===== src/rtl/instruction_fetch_queue.sv =====
// instruction_fetch_queue: owns the fetch PC, drives a RAM with one-cycle
// synchronous read latency, buffers returned words with their PCs in a small
// prefetch FIFO and hands them to decode over valid/ready. Redirects flush
// everything buffered or in flight and restart fetch at the target.
// Optional feature macro: IFETCH_COUNT_EN adds a 32-bit completed-handshake
// counter on output fetch_count.
module instruction_fetch_queue #(
   parameter int          DEPTH    = 4,
   parameter logic [31:0] RESET_PC = 32'h0
) (
   input  logic        clk,
   input  logic        reset,
   output logic [31:0] imem_raddr,
   input  logic [31:0] imem_dout,
   input  logic        redirect_valid,
   input  logic [31:0] redirect_pc,
   output logic        inst_valid,
   output logic [31:0] inst,
   output logic [31:0] inst_pc,
   input  logic        inst_ready
`ifdef IFETCH_COUNT_EN
   ,
   output logic [31:0] fetch_count
`endif
);

   localparam int AW = $clog2(DEPTH);
   localparam int CW = AW + 1;

   logic [31:0]   fetch_pc_q, fetch_pc_d;
   logic          pend_valid_q, pend_valid_d;
   logic [31:0]   pend_pc_q, pend_pc_d;
   logic [CW-1:0] count_q, count_d;
   logic [AW-1:0] rd_ptr_q, rd_ptr_d;
   logic [AW-1:0] wr_ptr_q, wr_ptr_d;
   logic [31:0]   pc_mem_q   [DEPTH];
   logic [31:0]   inst_mem_q [DEPTH];

   logic          issue, push, pop;
   logic [CW:0]   occupancy;

   // Low address bits of the redirect target are dropped by design.
   logic unused_redirect_lsbs;
   assign unused_redirect_lsbs = ^redirect_pc[1:0];

   assign imem_raddr = fetch_pc_q;
   assign inst_valid = (count_q != '0);
   assign inst       = inst_valid ? inst_mem_q[rd_ptr_q] : 32'h0;
   assign inst_pc    = inst_valid ? pc_mem_q[rd_ptr_q]   : 32'h0;

   // Credits count the in-flight read so the FIFO can never overflow at capture.
   assign occupancy = {1'b0, count_q} + {{CW{1'b0}}, pend_valid_q};
   assign issue     = !redirect_valid && (occupancy < (CW+1)'(DEPTH));
   assign push      = pend_valid_q && !redirect_valid;
   assign pop       = inst_valid && inst_ready;

   // Next-state: redirect flushes FIFO and in-flight read, else issue/capture/pop.
   always_comb begin
      fetch_pc_d   = fetch_pc_q;
      pend_valid_d = 1'b0;
      pend_pc_d    = pend_pc_q;
      count_d      = count_q;
      rd_ptr_d     = rd_ptr_q;
      wr_ptr_d     = wr_ptr_q;
      if (redirect_valid) begin
         fetch_pc_d = {redirect_pc[31:2], 2'b00};
         count_d    = '0;
         rd_ptr_d   = '0;
         wr_ptr_d   = '0;
      end else begin
         if (issue) begin
            pend_valid_d = 1'b1;
            pend_pc_d    = fetch_pc_q;
            fetch_pc_d   = fetch_pc_q + 32'd4;
         end
         if (push) wr_ptr_d = wr_ptr_q + AW'(1);
         if (pop)  rd_ptr_d = rd_ptr_q + AW'(1);
         count_d = count_q + CW'(push) - CW'(pop);
      end
   end

   // Control state register with synchronous reset.
   always_ff @(posedge clk) begin
      if (reset) begin
         fetch_pc_q   <= RESET_PC;
         pend_valid_q <= 1'b0;
         pend_pc_q    <= 32'h0;
         count_q      <= '0;
         rd_ptr_q     <= '0;
         wr_ptr_q     <= '0;
      end else begin
         fetch_pc_q   <= fetch_pc_d;
         pend_valid_q <= pend_valid_d;
         pend_pc_q    <= pend_pc_d;
         count_q      <= count_d;
         rd_ptr_q     <= rd_ptr_d;
         wr_ptr_q     <= wr_ptr_d;
      end
   end

   // FIFO storage; contents are only observed through a valid head.
   always_ff @(posedge clk) begin
      if (push) begin
         pc_mem_q[wr_ptr_q]   <= pend_pc_q;
         inst_mem_q[wr_ptr_q] <= imem_dout;
      end
   end

`ifdef IFETCH_COUNT_EN
   // Completed handshakes, including a pop in a redirect cycle.
   always_ff @(posedge clk) begin
      if (reset)    fetch_count <= 32'h0;
      else if (pop) fetch_count <= fetch_count + 32'd1;
   end
`endif

endmodule


===== config.mk =====
export PLATFORM = ihp-sg13g2
export DESIGN_NAME = instruction_fetch_queue
export DESIGN_NICKNAME = d
export VERILOG_FILES = /design/src/rtl/instruction_fetch_queue.sv
export SDC_FILE = /design/constraint.sdc
export NUM_CORES = 1
export LEC_CHECK = 0
export BUFFER_PORTS_ARGS = -buffer_cell sg13g2_buf_2
export CAP_MARGIN = 20
export CELL_PAD_IN_SITES_DETAIL_PLACEMENT = 0
export CELL_PAD_IN_SITES_GLOBAL_PLACEMENT = 1
export CORE_ASPECT_RATIO = 0.6
export CORE_MARGIN = 20
export CORE_UTILIZATION = 45
export CTS_CLUSTER_DIAMETER = 80
export DETAILED_ROUTE_END_ITERATION = 10
export GPL_ROUTABILITY_DRIVEN = 0
export PLACE_DENSITY_LB_ADDON = 0.1
export REMOVE_ABC_BUFFERS = 1
export SYNTH_ARGS = -nofsm -noshare
export SYNTH_HDL_FRONTEND = slang
export SYNTH_SLANG_ARGS = --single-unit
export TNS_END_PERCENT = 20

===== constraint.sdc =====
create_clock -name clk -period 1.4 [get_ports clk]
set_clock_uncertainty 0.1 [all_clocks]
set_input_delay 0.28 -clock clk [delete_from_list [all_inputs] [get_ports clk]]
set_output_delay 0.28 -clock clk [all_outputs]
set_load 0.02 [all_outputs]

==> qor.yml <==
outcome:
  status: "finished, violations left"
  violated_checks: "negative setup slack"
timing:
  finalWorstPathRequiredPeriod_ns: 1.522
  grt_setup_unrepaired: "yes"
  number_of_max_fanout_violations_in_the_final_report: 0
  worst_slack_ns: -0.1216
  slew_headroom: 0.9102
  fmax_mhz: 657.2
  worst_slew_pin_slew_ns: 0.2251
  final_min_period_over_clock_period: 1.087
  timing_max_transition_violations_final: 0
  finalSetupViolations: 62
  finalHoldViolations: 0
  timing.setup.tns_ns: -5.525
floorplanning:
  placeableCoreArea_sq_um: 58320
  die_h_um: 229.1
  floorplan.die_area_sq_um: 81360
  pin_count: 165
  num_rows: 49
  tapcell.inserted: 0
  dieWidth_um: 355.2
  initial_utilization: 0.4598
place:
  buffer_ports.inserted: 158
  hpwl_um: 38380
  place_inst: 1668
  placement.cell_area_sq_um: 31920
  preCtsSetupSlack_ns: -0.07599
synth:
  postSynthRegisterBits: 318
  netlist_area_sq_um: 26820
  synth_seq_area_share: 0.5809
  synth_cells: 1098
  avg_synthesized_cell_area_sq_um: 24.42
  synth_top_flop_cell: "sg13g2_dfrbpq_1"
  synth.lib_cells_used.distinct: 35
  synth_warnings: 1
job:
  maximum_capacitance_violations: 0
layout:
  syn2layout_area_growth_pct: 30.40
  insertedDiodeCount: 0
  layout.cells.most_common: "sg13g2_tiehi"
  ff_latch_area_sq_um: 15590
  post_route_cells_drive_above_1_share: 0.1993
  fillers: 2893
  highest_count_cells_in_the_layout_ignoring_fill_and_taps: "sg13g2_tiehi, sg13g2_dfrbpq_1, sg13g2_mux2_1"
  finalInstanceArea_sq_um: 34970
  multi_input_comb_area_sq_um: 10470
  finalNetCount: 1790
  final_cell_count_no_fill: 1721
global_routing:
  antenna_found_initial: 0
  groute.usage.overall: 0.08012
  grt.overflow.total: 0
  grt_pass1_vias: 10630
  grt_first_pass_wirelength_um: 76330
  grt_max_degree: 9
setup_path:
  crit_path_end: "inst[25]"
  rr_endpoint: "imem_raddr[17]$_SDFFE_PP0P_"
  type_of_the_setup_path_with_the_least_slack: "register to output port"
  critical_path.reg2reg.startpoint: "imem_raddr[7]$_SDFFE_PP0P_"
  worst-path-stages: 5
  timing.critical_path.slowest_cell_delay_ns: 0.25
  timing.critical_path.required_ns: 1.02
  timing.critical_path.to_type: "output port"
  worstPathMaxFanout: 8
  cp_num_buf_inv: 3
  crit_top_cell: "sg13g2_buf_16"
  critical-path-top-delay-family: "buffers and inverters"
  arrival_worst_endpoint_ns: 1.14
  worst-r2r-setup-slack_ns: 0.04
  number_of_cells_on_the_worst_reg_to_reg_path: 7
  path_cells: "buf_16 > buf_16 > mux4_1 > and2_1 > buf_8"
  cp-start-kind: "register"
  cpMaxStageDelayCell: "sg13g2_mux4_1"
clocking:
  clockRootBuffer: "sg13g2_buf_16"
  cts.clk_slew.worst_paths_ns: 0.03
  clkLatencyLatePin_ns: 0.27
  cts_buffer_depth: 3
  cts_made_buffers: 49
  tritoncts_clock_tree: "built"
  cts_hold_buffers: 0
  htree_levels: 3
  numClockSinks: 318
power:
  p_leak_nw: 1716
  p_total_mw: 22.14
  pd_cells_nw_per_um2: 633.3
  peakVddDrop_mv: 7.739
drt:
  drt_first_iter_violations: 347
  route.detailed.drc: 0
  antenna_violating_nets_post_route: 0
  firstDrtPassIters: 4
  routed-via-count: 9374
  routed_via_count_divided_by_cell_count: 5.447
  wl_per_cell_um: 28.95
  drt_wl_total_um: 49820
worst_hold_path:
  worstHoldStart: "redirect_pc[28]"
  holdCritPathClass: "input pin to register"
## worst min path at each step
stage                                  end  slack [ns]  cells after the start
2_1_floorplan   inst_mem_q[2][0]$_DFFE_PP_        0.20                      1
3_3_place_gp   inst_mem_q[1][16]$_DFFE_PP_        0.21                      1
3_5_place_dp    inst_mem_q[3][6]$_DFFE_PP_        0.21                      1
4_1_cts         imem_raddr[9]$_SDFFE_PP0P_        0.05                      3
5_1_grt        imem_raddr[28]$_SDFFE_PP0P_        0.05                      3
6_report       imem_raddr[28]$_SDFFE_PP0P_        0.08                      3
## registers in the layout, summed over array words and instances (netlist names), named ones only
signal and cells:
inst_mem_q 128, pc_mem_q 120, imem_raddr 30, pend_pc_q 30, count_q 3, rd_ptr_q 2
wr_ptr_q 2, pend_valid_q 1
## metal layers
metal | wire length (um) | global-route usage | vias to the layer above | share of wire
Metal5 | 0 | 0 | - | 0
Metal4 | 278 | 0 | 0 | 0.0056
Metal3 | 23580 | 0.1416 | 52 | 0.47
Metal2 | 25960 | 0.1832 | 4156 | 0.52
Metal1 | - | - | 5166 | -
## repair_timing
item,in CTS,in global routing
endpoints found under the hold margin,0,0
endpoints found under the setup margin,65,80
pin swaps,11,20
resized for setup,49,37
setup buffers,3,0
## power by group
part | internal (mW) | switching, mW
clock | 5.10 | 2.65
sequential | 13.0 | 0.198
combinational | 0.673 | 0.542
## worst reg2reg max path, stage delays in order, from the launching register on
cell	delay, ns
sg13g2_dfrbpq_2	0.19
sg13g2_nand4_1	0.13
sg13g2_buf_2	0.15
sg13g2_or4_1	0.22
sg13g2_buf_8	0.12
sg13g2_nor3_2	0.10
sg13g2_mux2_1	0.18
sg13g2_o21ai_1	0.04
## cells by family after synthesis
| logic type | synth area share |
|---|---|
| buffers and inverters | 0.02984 |
| and+or+nand+nor | 0.08545 |
| DFF | 0.5809 |
| xor gates and xnor gates | 0.01516 |
| muxes | 0.2599 |
| other | 0.0005413 |
| AOI/OAI and AO/OA | 0.02814 |
## final cells by class
type,count,share of cell area
Timing Repair Buffer,340,0.1216
Tie cell,322,0.06683
Multi-Input combinational cell,676,0.2995
Clock buffer,49,0.06356
Inverter,15,0.002335
Clock inverter,1,0.0002075
Sequential cell,318,0.4460
## metrics by stage
| stage | util | hold slack [ns] |
|---|---|---|
| after global routing | 0.5996 | 0.04676 |
| after global placement | 0.5471 | 0.2077 |
| after CTS | 0.5943 | 0.04946 |
| after floorplan | - | 0.1992 |
| after detailed placement | 0.5473 | 0.2094 |
| final | 0.5996 | 0.08340 |
## cell usage after synthesis, types with 15 or more instances
master             n  share of area
sg13g2_dfrbpq_1  318           0.58
sg13g2_mux2_1    254           0.17
sg13g2_nand2_1    89          0.024
sg13g2_and2_1     67          0.023
sg13g2_mux4_1     62          0.088
sg13g2_a21oi_1    54          0.018
sg13g2_buf_1      45          0.012
sg13g2_buf_2      40          0.014
sg13g2_o21ai_1    22         0.0074
sg13g2_nor2_1     19         0.0051
sg13g2_xnor2_1    19          0.010
sg13g2_inv_1      15         0.0030
(Power assumes the default switching activity.)
